`config.mk`:
```
export PLATFORM = asap7
export DESIGN_NAME = keypad_matrix_scanner
export DESIGN_NICKNAME = d
export VERILOG_FILES = /design/src/rtl/keypad_pkg.sv /design/src/rtl/keypad_key_debounce.sv /design/src/rtl/keypad_matrix_scanner.sv
export SDC_FILE = /design/constraint.sdc
export NUM_CORES = 1
export LEC_CHECK = 0
export ABC_AREA = 0
export BUFFER_PORTS_ARGS = -buffer_cell BUFx2_ASAP7_75t_R
export CAP_MARGIN = 20
export CORE_MARGIN = 1
export CORE_UTILIZATION = 45
export CORNER = WC
export CTS_BUF_LIST = BUFx4_ASAP7_75t_R BUFx8_ASAP7_75t_R
export DETAILED_ROUTE_END_ITERATION = 10
export GPL_TIMING_DRIVEN = 0
export PLACE_DENSITY = 0.68
export RECOVER_POWER = 100
export SLEW_MARGIN = 25
export SYNTH_ARGS = -nofsm -noshare
export SYNTH_HDL_FRONTEND = slang
export SYNTH_SLANG_ARGS = --single-unit
```
`constraint.sdc`:
```
# times in ps, capacitances in fF
create_clock -name clk -period 640 [get_ports clk]
set_clock_uncertainty 20 [all_clocks]
set_input_delay 96 -clock clk [delete_from_list [all_inputs] [get_ports clk]]
set_output_delay 96 -clock clk [all_outputs]
set_load 2 [all_outputs]
```
`src/rtl/keypad_pkg.sv`:
```
// Shared constants and helpers for the 3x4 matrix keypad scanner.
// Key numbering is row-major: key = row*COLS + col.
package keypad_pkg;

  localparam int ROWS  = 3;
  localparam int COLS  = 4;
  localparam int NKEYS = ROWS * COLS;
  localparam int KEY_W = 4;
  localparam int DEB_W = 4;
  localparam int ROW_W = $clog2(ROWS);

  function automatic int key_idx(input int row, input int col);
    return row * COLS + col;
  endfunction

endpackage

```
`src/rtl/keypad_key_debounce.sv`:
```
// Per-key debouncer: counts consecutive samples that disagree with the held
// state and toggles the state once DEB_CNT of them arrive in a row.
module keypad_key_debounce
  import keypad_pkg::*;
#(
  parameter int DEB_CNT = 4
) (
  input  logic clk,
  input  logic rst,
  input  logic sample_en_i,
  input  logic sample_i,
  output logic state_o,
  output logic rise_o
);

  logic [DEB_W-1:0] cnt_q, cnt_d;
  logic             state_q, state_d;
  logic             prev_q;
  logic             rise_q, rise_d;

  always_comb begin
    // NOTE: every variable gets a default before any branch, so no path leaves it unassigned and no latch is inferred.
    cnt_d   = cnt_q;
    state_d = state_q;
    if (sample_en_i) begin
      if (sample_i == state_q) begin
        cnt_d = '0;
      end else if (cnt_q >= DEB_W'(DEB_CNT - 1)) begin
        state_d = ~state_q;
        cnt_d   = '0;
      end else begin
        cnt_d = cnt_q + DEB_W'(1);
      end
    end
    rise_d = state_q & ~prev_q;
  end

  // NOTE: sequential state uses non-blocking assignments so every flop samples pre-edge values, independent of statement order.
  always_ff @(posedge clk) begin
    if (rst) begin
      cnt_q   <= '0;
      state_q <= 1'b0;
      prev_q  <= 1'b0;
      rise_q  <= 1'b0;
    end else begin
      cnt_q   <= cnt_d;
      state_q <= state_d;
      prev_q  <= state_q;
      rise_q  <= rise_d;
    end
  end

  assign state_o = state_q;
  assign rise_o  = rise_q;

endmodule

```
`src/rtl/keypad_matrix_scanner.sv`:
```
// Matrix keypad front end: drives one row low at a time, samples the synchronized
// columns at the end of each row dwell, debounces every key, and encodes the result.
module keypad_matrix_scanner
  import keypad_pkg::*;
#(
  parameter int SCAN_DIV = 17,
  parameter int DEB_CNT  = 4
) (
  input  logic             clk,
  input  logic             rst,
  input  logic [COLS-1:0]  col_n,
  output logic [ROWS-1:0]  row_n,
  output logic [NKEYS-1:0] key_down,
  output logic [NKEYS-1:0] key_press,
  output logic [KEY_W-1:0] key_code,
  output logic             key_valid
);

  logic [SCAN_DIV-1:0] div_q, div_d;
  logic                tick;
  logic [ROW_W-1:0]    row_q, row_d;
  logic [ROWS-1:0]     row_n_q, row_n_d;
  logic [COLS-1:0]     col_s1_q, col_s2_q;
  logic [COLS-1:0]     col_hit;
  logic [KEY_W-1:0]    code_q, code_d;
  logic                valid_q, valid_d;

  assign div_d = div_q + SCAN_DIV'(1);
  assign tick  = &div_q;

  // The row advances on the same edge that samples it, so each row settles a full dwell.
  always_comb begin
    row_d = row_q;
    if (tick) begin
      row_d = (row_q == ROW_W'(ROWS - 1)) ? '0 : row_q + ROW_W'(1);
    end
    row_n_d = ~(ROWS'(1) << row_d);
  end

  always_ff @(posedge clk) begin
    if (rst) begin
      div_q    <= '0;
      row_q    <= '0;
      row_n_q  <= ~ROWS'(1);
      col_s1_q <= '1;
      col_s2_q <= '1;
    end else begin
      div_q    <= div_d;
      row_q    <= row_d;
      row_n_q  <= row_n_d;
      col_s1_q <= col_n;
      col_s2_q <= col_s1_q;
    end
  end

  assign row_n   = row_n_q;
  assign col_hit = ~col_s2_q;

  for (genvar r = 0; r < ROWS; r++) begin : g_row
    for (genvar c = 0; c < COLS; c++) begin : g_col
      localparam int K = key_idx(r, c);
      keypad_key_debounce #(
        .DEB_CNT(DEB_CNT)
      ) u_deb (
        .clk        (clk),
        .rst        (rst),
        .sample_en_i(tick && (row_q == ROW_W'(r))),
        .sample_i   (col_hit[c]),
        .state_o    (key_down[K]),
        .rise_o     (key_press[K])
      );
    end
  end

  // Scan from the top down so the lowest held index is the last writer.
  always_comb begin
    code_d  = '0;
    valid_d = |key_down;
    for (int k = NKEYS - 1; k >= 0; k--) begin
      if (key_down[k]) begin
        code_d = KEY_W'(k);
      end
    end
  end

  always_ff @(posedge clk) begin
    if (rst) begin
      code_q  <= '0;
      valid_q <= 1'b0;
    end else begin
      code_q  <= code_d;
      valid_q <= valid_d;
    end
  end

  assign key_code  = code_q;
  assign key_valid = valid_q;

endmodule

```
### Word level (Yosys, flattened, before mapping)

Index checks and enable logic that the tools add are counted.

| operators by class | value |
|---|---|
| order comparisons | 12 |
| bitwise gates (word level) | 50 |
| muxes and demuxes | 37 |
| add/sub/neg operators | 14 |
| shifts and indexed selects | 1 |
| equality and inequality tests | 14 |
| reductions and logical operators | 22 |

Operator list:

| operator | number |
|---|---|
| 4-bit 2-to-1 mux | 28 |
| 4-bit by 1-bit adder with 4-bit output, second input constant | 12 |
| 4-bit by 2-bit >= comparator with 1-bit output, second input constant | 12 |
| 1-bit inverter | 36 |
| 3-bit AND reduction | 12 |
| 17-bit by 1-bit adder with 17-bit output, second input constant | 1 |
| 17-bit AND reduction | 1 |
| 1-bit bitwise AND | 12 |
| 1-bit == test | 12 |
| 3-bit 2-to-1 mux | 4 |
| 12-bit OR reduction | 1 |
| 9-bit OR reduction | 1 |
| 2-bit 2-to-1 mux | 4 |
| 5-bit OR reduction | 1 |
| 4-bit inverter | 1 |
| 1-bit logical AND | 3 |
| 3-bit inverter | 1 |
| 3-bit OR reduction | 1 |
| 1-bit by 2-bit << shifter with 3-bit output, first input constant | 1 |
| 2-bit by 1-bit adder with 2-bit output, second input constant | 1 |
| 2-bit by 1-bit == test with 1-bit output, second input constant | 1 |
| 2-bit == test, second input constant | 1 |
| 2-bit zero test | 1 |
| 2-bit OR reduction | 1 |
| 1-bit 2-to-1 mux | 1 |

| storage, ports and cells | value |
|---|---|
| word-level logic and storage cells | 208 |
| flip-flop bits (word level) | 119 |
| input port bits | 6 |

### Longest topological paths before layout

Gate-level depths: netlist (run 1).

| depth | value |
|---|---|
| depth in word-level cells | 11 |
| mapped depth | 7 |

### By module

A second synthesis (run 1) with hierarchy kept.

| unflattened totals | value |
|---|---|
| cells, all modules | 462 |
| area total of the unflattened synthesis | 59.632 um2 |

Modules (own cells, without submodules):

| module | cells an instance | area each (um2) | instances |
|---|---|---|---|
| keypad_key_debounce | 26 | 3.251 | 12 |
| keypad_matrix_scanner | 150 | 20.616 | 1 |

### Least setup slack after synthesis (run 1)

Ideal clock, no wire load.

| path | value |
|---|---|
| path kind | reg-to-reg |
| from | register div_q[0] |
| to | register div_q[15] |
| arrival | 423.1 ps |
| path buffers | 1 |
| stages on the path, launching flop included | 7 |
| slack | 168.8 ps |
| cells stage by stage | DFFHQNx1 > OR4x1 > OR2x2 > BUFx6f > OR4x2 > XOR2x2 > AND2x2 |

| between the ends | value |
|---|---|
| cells in the longest elaborated chain, start to end | 1 |

Ends and longest elaborated chain:

| item | line | RTL |
|---|---|---|
| from (decl) | keypad_matrix_scanner.sv:19 | `logic [SCAN_DIV-1:0] div_q, div_d;` |
| from (signal assigned) | keypad_matrix_scanner.sv:48 | `div_q <= div_d;` |
| 17-bit by 1-bit adder with 17-bit output | keypad_matrix_scanner.sv:28 | `assign div_d = div_q + SCAN_DIV'(1);` |

No other way between the ends.
A chain may end at the register's enable or synchronous reset.

### Worst setup path in the final report (run 1)

| path | value |
|---|---|
| from | register div_q[0] |
| to | register g_row[2].g_col[0].u_deb.state_q |

| between the ends | value |
|---|---|
| cells in the longest elaborated chain, start to end | 3 |

Ends and longest elaborated chain:

| item | line | RTL |
|---|---|---|
| 17-bit AND reduction | keypad_matrix_scanner.sv:29 | `assign tick = &div_q;` |
| 1-bit logical AND | keypad_matrix_scanner.sv:67 | `.sample_en_i(tick && (row_q == ROW_W'(r))),` |
| 3-bit AND reduction (no source line) | -- |  |
| to (signal assigned) | keypad_key_debounce.sv:47 | `state_q <= state_d;` |
| to (decl) | keypad_key_debounce.sv:17 | `logic state_q, state_d;` |

No other way between the ends.

==> out/qor.csv, run 1 <==
metric,value,unit
layout-drive-gt1-share,39.2,%
synth-seq-area-share,46.0,%
cp-end-kind,register,
syn_area,60.2,um2
crit_type,register to register,
fin_crit,545,ps
grt_pass1_vias,3280,
synth_fa_ha_area_share,0,%
overflow,0,
power.share.clock,34.5,%
slew_headroom,64.9,%
worstPathArrival,601,ps
drv_cap,0,
routabilityCongestion,0.539,
htreeDepth,3,
min_from,rst,
routed_wl,929,um
synth_seq_cells,95,
path_max_fanout,10,
initial_utilization,46.2,%
fmax,1830,MHz
placed_area,65.4,um2
die_area,184,um2
diodes,0,
hold_buffers,0,
clock_latency,95,ps
critPathSlowestCell,DFFHQNx1,
die_h,13.6,um
post-place-ws,139,ps
synth_fp_nets,461,
slew_viol_final,0,
fill_cells,666,
synth-simple-area-share,26.6,%
fin_setup_tns,0,ps
synth-compound-area-share,12.6,%
port_buffers,37,
crit_chain,OR4x1 -> OR2x2 -> BUFx2 -> NOR3x1 -> BUFx4f -> AND3x1 -> AO21x1,
hold_viol,0,
synth_xor_area_share,5.06,%
num_rows,42,
required,695,ps
clk_pin_slew,40,ps
peakVddDrop,1.36,mV
tightest_slew,112,ps
hold_path_class,input pin to register,
vias,3562,
syn_inst,455,
finalSetupViolCount,0,
fin_ws,94.6,ps
power_leakage,935,nW
core,130,um2
wl_per_cell,1.57,um
rsz0062_at_grt,no,
start_kind,register,
crit_start,div_q[0]$_SDFF_PP0_,
synth_warnings,1,
grt_max_degree,15,
fin_crit_sh,85.2,%
cts_buffer_depth,2,
postCtsSetupBuffers,0,
crit_family,simple AND/OR/NAND/NOR gates,
die_x,13.6,um
ant_nets,0,
firstDrtPassIters,2,
cts_sinks,95,
cp.buffers_inverters,2,
seqPwrFrac,62.2,%
grt_usage,6.51,%
hpwl,698,um
dr.first_iter.drc_count,84,
p_int,175,uW
drc_errors,0,
status,finished clean,
r2r-start,div_q[0]$_SDFF_PP0_,
ys_types,29,
via_per_inst,6.02,
syn_avg_cell_area,0.132,um2
grt_pass1_wl,1520,um
powerDensity,3380,nW/um2
p_sw,48.4,uW
nets,509,
synth_comb_area_leader,simple AND/OR/NAND/NOR gates,
cts_tree,done,
cpPeakStageDelay,108,ps
ios,38,
switching_share,21.6,%
area_delta_synth_final,10.1,%
cts_buffers,9,
postCtsResizedCells,0,
final_area,66.3,um2
cts-root-buf,BUFx4,
p_comb_share,3.4,%
[path summary, 6_finish.rpt]
kind	endpoint	slack, ps	cells after the start
worst max-delay path	g_row[2].g_col[0].u_deb.state_o$_SDFFE_PP0P_	95	7
worst min-delay path	g_row[1].g_col[1].u_deb.prev_q$_SDFF_PP0_	8	2
worst max register to register	g_row[2].g_col[0].u_deb.state_o$_SDFFE_PP0P_	95	7
worst min register to register	col_s2_q[2]$_SDFF_PP1_	45	1
[per-stage QoR]
step	power, mW	hold slack [ps]	util (%)	cells
after global routing	0.231	2.24	50.8	592
after floorplan	0.151	47.4	-	455
final	0.224	7.76	50.8	592
after detailed placement	0.153	48.1	50.1	576
after global placement	0.153	47.7	50.1	576
after CTS	0.226	4.72	51.4	592
[cell usage in the layout (no fill, tap or decap), types with 14 or more instances in the layout]
cell,instances
DFFHQNx1,95
BUFx2,77
INVx1,53
NOR2x1,42
AND2x2,35
OA21x2,32
NAND2x1,28
AND4x1,20
AND3x1,18
AO21x1,14
XNOR2x2,14
[cell families after synthesis]
group | after synthesis
and+or+nand+nor | 174
AOI/OAI and AO/OA | 73
DFF | 95
xor gates and xnor gates | 19
buffers and inverters | 94
[Yosys cell counts]
library cell / number / area [um2]
AND4x1: 20 / 2.04
AO21x2: 3 / 0.306
DFFHQNx1: 95 / 27.7
OR2x6: 1 / 0.175
AND3x1: 18 / 1.57
AOI21x1: 13 / 1.52
XNOR2x2: 14 / 2.25
AO21x1: 14 / 1.22
BUFx12f: 1 / 0.262
BUFx4f: 1 / 0.117
OR4x2: 2 / 0.233
OR5x1: 1 / 0.117
BUFx6f: 4 / 0.583
OA21x2: 32 / 3.27
XOR2x2: 5 / 0.802
OR3x2: 1 / 0.102
NOR3x1: 1 / 0.160
NAND2x1: 28 / 2.45
OR2x2: 10 / 0.875
BUFx2: 33 / 2.41
NOR2x1: 42 / 3.67
AND2x2: 35 / 3.06
OR3x1: 12 / 1.05
OA211x2: 3 / 0.350
OR4x1: 2 / 0.204
OAI21x1: 8 / 0.933
BUFx3: 2 / 0.175
INVx1: 53 / 2.32
NOR3x2: 1 / 0.292
[power groups by stage]
stage	registers [mW]	logic [mW]	clock network, mW
after global routing	0.139	0.00796	0.0835
final	0.139	0.00756	0.0773
after floorplan	0.145	0.00622	0
after CTS	0.139	0.00766	0.0787
after detailed placement	0.145	0.00763	0
after global placement	0.145	0.00758	0
[worst register-to-register path: stages, from the launching register on]
cell	delay, ps
DFFHQNx1	108
OR4x1	91
OR2x2	53
BUFx2	55
NOR3x1	66
BUFx4f	66
AND3x1	45
AO21x1	23
[registers in the layout (all words and copies together), names as in the netlist]
| signal | cells |
|---|---|
| g_row.g_col.u_deb.cnt_q | 24 |
| div_q | 17 |
| g_row.g_col.u_deb.prev_q | 12 |
| g_row.g_col.u_deb.rise_o | 12 |
| g_row.g_col.u_deb.state_o | 12 |
| col_s1_q | 4 |
| col_s2_q | 4 |
| key_code | 4 |
| row_n | 3 |
| row_q | 2 |
| key_valid | 1 |
[cell type report]
cell class / count / area (um2) / share of cell area (%)
sequential: 95 / 27.7 / 41.8
inverter: 53 / 2.32 / 3.50
buffer: 41 / 3.03 / 4.57
clock buffer: 13 / 1.47 / 2.22
clock inverter: 3 / 0.204 / 0.308
multi-input combinational: 266 / 26.4 / 39.9
tap: 84 / 2.45 / 3.69
timing repair buffer: 37 / 2.70 / 4.07
[routing by layer]
layer | up-vias | track usage (%) | wire [um]
M1 | 1530 | - | -
M6 | 0 | 0 | 0
M7 | - | 0 | 0
M2 | 1916 | 15.3 | 422
M5 | 0 | 2.48 | 23
M3 | 90 | 12.2 | 433
M4 | 26 | 2.00 | 49
(Power assumes the default switching activity.)
==> run 2, diff against run 1 <==
Settings changed: REMOVE_ABC_BUFFERS from default to 1.
==> run 2 against run 1 <==
Compared with the run above:
- cell area down 4.6%
- die area unchanged
- sequential share of layout area up 2.0 points
- clock-buffer cell count down 2
- hold slack better by 3.4 ps
- global-route usage down 0.43 points
- total power down 3.3%
- critical endpoint is now g_row[2].g_col[3].u_deb.cnt_q[1]$_SDFFE_PP0P_
==> out/qor.csv, run 2 (synthesized netlist as in run 1, its figures left out) <==
metric,value,unit
grt_usage,6.08,%
powerDensity,3430,nW/um2
overflow,0,
status,finished clean,
cp-end-kind,register,
firstDrtPassIters,3,
slew_viol_final,0,
grt_pass1_wl,1430,um
cts_buffer_depth,2,
grt_max_degree,23,
drc_errors,0,
ant_nets,0,
post-place-ws,112,ps
r2r_cells,5,
ios,38,
crit_chain,OR4x1 -> OR2x2 -> NOR3x1 -> AND4x1 -> OA21x2,
die_x,13.6,um
postCtsResizedCells,0,
cpPeakStageDelay,121,ps
cts_buffers,9,
postCtsSetupBuffers,0,
core,130,um2
r2r_slack,89,ps
routabilityCongestion,0.512,
regMostFlops,g_row.g_col.u_deb.cnt_q,
finalSetupViolCount,0,
tightest_slew,234,ps
port_buffers,37,
fin_crit_sh,86.1,%
final_area,63.3,um2
r2r-start,div_q[0]$_SDFF_PP0_,
hpwl,628,um
top_regs,"g_row.g_col.u_deb.cnt_q: 24 flops, div_q: 17 flops",
layout_commonest_cell,DFFHQNx1,
hold_end,col_s1_q[3]$_SDFF_PP1_,
cts_sinks,95,
hold_buffers,0,
required,695,ps
fill_cells,661,
final_cell_mix,"95 x DFFHQNx1, 53 x INVx1, 42 x NOR2x1",
diodes,0,
fin_crit,551,ps
routed_wl,859,um
die_area,184,um2
largest_reg_flops,24,
p_comb_share,3.2,%
via_per_inst,6.12,
cp_num_cells,5,
path_max_fanout,17,
slew_headroom,26.9,%
area_delta_synth_final,5.06,%
htreeDepth,3,
num_rows,42,
clock_latency,95,ps
hold_path_class,input pin to register,
vias,3372,
critPathSlowestCell,NOR3x1,
min_from,col_n[3],
clk_pin_slew,40,ps
dr.first_iter.drc_count,65,
power_leakage,855,nW
crit_family,simple AND/OR/NAND/NOR gates,
fin_ws,88.7,ps
seqPwrFrac,64.3,%
cts_tree,done,
worst_r2r_endpoint,g_row[2].g_col[3].u_deb.cnt_q[1]$_SDFFE_PP0P_,
drv_cap,0,
crit_type,register to register,
power.share.clock,32.5,%
hold_viol,0,
hold_depth,2,
grt_pass1_vias,3153,
start_kind,register,
rsz0062_at_grt,no,
p_sw,47.1,uW
placed_area,62.3,um2
cts-root-buf,BUFx4,
p_total,217,uW
cp.buffers_inverters,0,
die_h,13.6,um
worstPathArrival,606,ps
p_int,169,uW
initial_utilization,46.2,%
layout-drive-gt1-share,33.8,%
peakVddDrop,1.32,mV
fmax,1810,MHz
wl_per_cell,1.56,um
switching_share,21.7,%
nets,470,
## run 2: changes by cell type in the layout (fill, tap and decap cells not counted)
cell    change
BUFx2      -38
BUFx4       -1
BUFx4f      -1
BUFx8       -1
INVx3       -2
INVx4       +1
INVx5       +1
OR2x2       -1
OR2x6       +1
## run 2: how the worst max path moves through the flow
stage                                    from                                             to
after floorplan           div_q[0]$_SDFF_PP0_  g_row[1].g_col[0].u_deb.cnt_q[1]$_SDFFE_PP0P_
after global placement                    rst   g_row[0].g_col[0].u_deb.state_o$_SDFFE_PP0P_
after detailed placement  div_q[0]$_SDFF_PP0_  g_row[1].g_col[0].u_deb.cnt_q[1]$_SDFFE_PP0P_
after CTS                 div_q[0]$_SDFF_PP0_  g_row[1].g_col[2].u_deb.cnt_q[1]$_SDFFE_PP0P_
after global routing      div_q[0]$_SDFF_PP0_  g_row[2].g_col[3].u_deb.cnt_q[1]$_SDFFE_PP0P_
final                     div_q[0]$_SDFF_PP0_  g_row[2].g_col[3].u_deb.cnt_q[1]$_SDFFE_PP0P_
## run 2: cell type report
type	instances	area [um2]	share of cell area (%)
Sequential cell	95	27.7	43.8
Timing Repair Buffer	39	2.84	4.49
Clock inverter	3	0.248	0.392
Multi-Input combinational cell	266	26.5	41.9
Inverter	53	2.32	3.66
Clock buffer	11	1.20	1.89
Tap cell	84	2.45	3.87
## run 2: power groups by stage
stage               Sequential, mW  Clock, mW  Combinational [mW]
detailed placement           0.145          0             0.00762
finish                       0.139     0.0705             0.00699
global route                 0.139     0.0764             0.00744
floorplan                    0.145          0             0.00520
global placement             0.145          0             0.00694
CTS                          0.139     0.0725             0.00763
## run 2: stage by stage
step | utilization [%] | instances | TNS [ps] | hold slack (ps)
2_1_floorplan | - | 414 | 0 | 47.4
3_3_place_gp | 47.4 | 535 | -731 | 48.0
3_5_place_dp | 47.8 | 537 | 0 | 48.1
4_1_cts | 48.9 | 551 | 0 | 7.71
5_1_grt | 48.5 | 551 | 0 | 1.82
6_report | 48.5 | 551 | 0 | 11.2
## run 2: routing by layer
layer / global-route usage [%] / up-vias / routed length, um / part of all wire, %
M7: 0 / - / 0 / 0
M6: 0 / 0 / 0 / 0
M5: 1.88 / 0 / 19 / 2.2
M4: 2.77 / 21 / 64 / 7.5
M3: 11.8 / 113 / 411 / 48
M2: 13.4 / 1788 / 363 / 42
M1: - / 1450 / - / -
==> run 3, diff against run 2 <==
Settings changed: PLACE_DENSITY 0.68 to 0.77, RECOVER_POWER 100 to default.
==> run 3 against run 2 <==
Compared with the run above:
- register-to-register slack improved by 15 ps
- die area stayed put
- via count increased by 0.18%
- non-clock buffer count shrank 1
- clock-buffer cell count stayed put
- critical endpoint is now g_row[1].g_col[0].u_deb.cnt_q[1]$_SDFFE_PP0P_
==> out/qor.csv, run 3 (synthesized netlist as in run 1, its figures left out) <==
metric,value,unit
die_h,13.6,um
cts_sinks,95,
drv_cap,0,
wl_per_cell,1.53,um
layout_commonest_cell,DFFHQNx1,
dr.first_iter.drc_count,46,
htreeDepth,3,
port_buffers,37,
vias,3378,
fin_crit,536,ps
cts_buffer_depth,2,
r2r_cells,5,
hpwl,621,um
area_delta_synth_final,5.57,%
hold_buffers,0,
wl_m2,354,um
cts_tree,done,
grt_pass1_wl,1420,um
wl_m4,55,um
slew_headroom,37.1,%
multi_input_area,26.7,um2
cts-root-buf,BUFx4,
firstDrtPassIters,3,
path_max_fanout,13,
regMostFlops,g_row.g_col.u_deb.cnt_q,
p_int,169,uW
slew_viol_final,0,
seqPwrFrac,64.3,%
largest_reg_flops,24,
final_util,48.7,%
grt_max_degree,29,
routabilityCongestion,0.523,
status,finished clean,
die_x,13.6,um
fin_crit_sh,83.8,%
final_area,63.6,um2
hold_depth,2,
routed_wl,844,um
via_per_inst,6.13,
required,694,ps
layout-drive-gt1-share,34.5,%
rsz0062_at_grt,no,
diodes,0,
power.share.clock,32.4,%
clock_latency,94,ps
ant_nets,0,
power_leakage,860,nW
final_cell_mix,"95 x DFFHQNx1, 52 x INVx1, 42 x NOR2x1",
fin_setup_tns,0,ps
powerDensity,3410,nW/um2
num_rows,42,
start_kind,register,
postCtsSetupBuffers,0,
peakVddDrop,1.26,mV
drc_errors,0,
grt_usage,5.98,%
p_sw,47.0,uW
die_area,184,um2
hold_path_class,input pin to register,
p_total,217,uW
cts_buffers,9,
core,130,um2
finalSetupViolCount,0,
top_regs,"g_row.g_col.u_deb.cnt_q: 24 flops, div_q: 17 flops",
worstPathArrival,590,ps
overflow,0,
grt_pass1_vias,3336,
crit_type,register to register,
switching_share,21.7,%
cp-end-kind,register,
p_comb_share,3.3,%
fmax,1870,MHz
clk_pin_slew,38,ps
ios,38,
initial_utilization,46.2,%
nets,469,
postCtsResizedCells,0,
m3WireLength,415,um
placed_area,62.1,um2
fill_cells,658,
tightest_slew,201,ps
hold_viol,0,
seq_area,27.7,um2
## run 3: cell types whose count changed in the layout (fill, tap and decap cells not counted), sizes merged
cell  delta
BUF      -1
INV      +1
## run 3: final timing paths
| kind | start | to | slack, ps |
|---|---|---|---|
| hold reg to reg | col_s1_q[1]$_SDFF_PP1_ | col_s2_q[1]$_SDFF_PP1_ | 47 |
| hold / removal | col_n[3] | col_s1_q[3]$_SDFF_PP1_ | 12 |
| setup reg to reg | div_q[0]$_SDFF_PP0_ | g_row[1].g_col[0].u_deb.cnt_q[1]$_SDFFE_PP0P_ | 104 |
| setup / recovery | div_q[0]$_SDFF_PP0_ | g_row[1].g_col[0].u_deb.cnt_q[1]$_SDFFE_PP0P_ | 104 |
## run 3: critical path: stages (launching register included)
cell	delay (ps)
DFFHQNx1	108
OR4x1	91
OR2x2	79
NOR3x1	109
AND4x1	72
OA21x2	33
## run 3: power groups by stage
stage | Combinational [mW] | Clock [mW] | Sequential (mW)
6_report | 0.00727 | 0.0703 | 0.139
5_1_grt | 0.00767 | 0.0754 | 0.139
4_1_cts | 0.00735 | 0.0715 | 0.139
3_5_place_dp | 0.00732 | 0 | 0.145
3_3_place_gp | 0.00688 | 0 | 0.145
2_1_floorplan | 0.00520 | 0 | 0.145
## run 3: metrics by stage
stage / std cells / worst slack, ps / hold WS, ps
floorplan: 414 / 149 / 47.4
global placement: 535 / -64.9 / 47.6
detailed placement: 536 / 111 / 47.8
CTS: 551 / 107 / 9.52
global route: 551 / 87.8 / 4.36
finish: 551 / 104 / 12.5
## run 3: final cells by class
type,count,area share (%)
clock buffers,11,1.88
clock inverters,4,0.413
inverters,53,3.69
multi-input cells,266,41.9
flip-flops and latches,95,43.6
well taps,84,3.85
repair buffers,38,4.66
## run 3: metal layers
layer	track usage [%]	vias to the layer above	share of wire [%]
M1	-	1448	-
M2	12.6	1794	42
M3	12.3	112	49
M4	2.79	24	6.5
M5	1.42	0	2.3
M6	0	0	0
M7	0	-	0
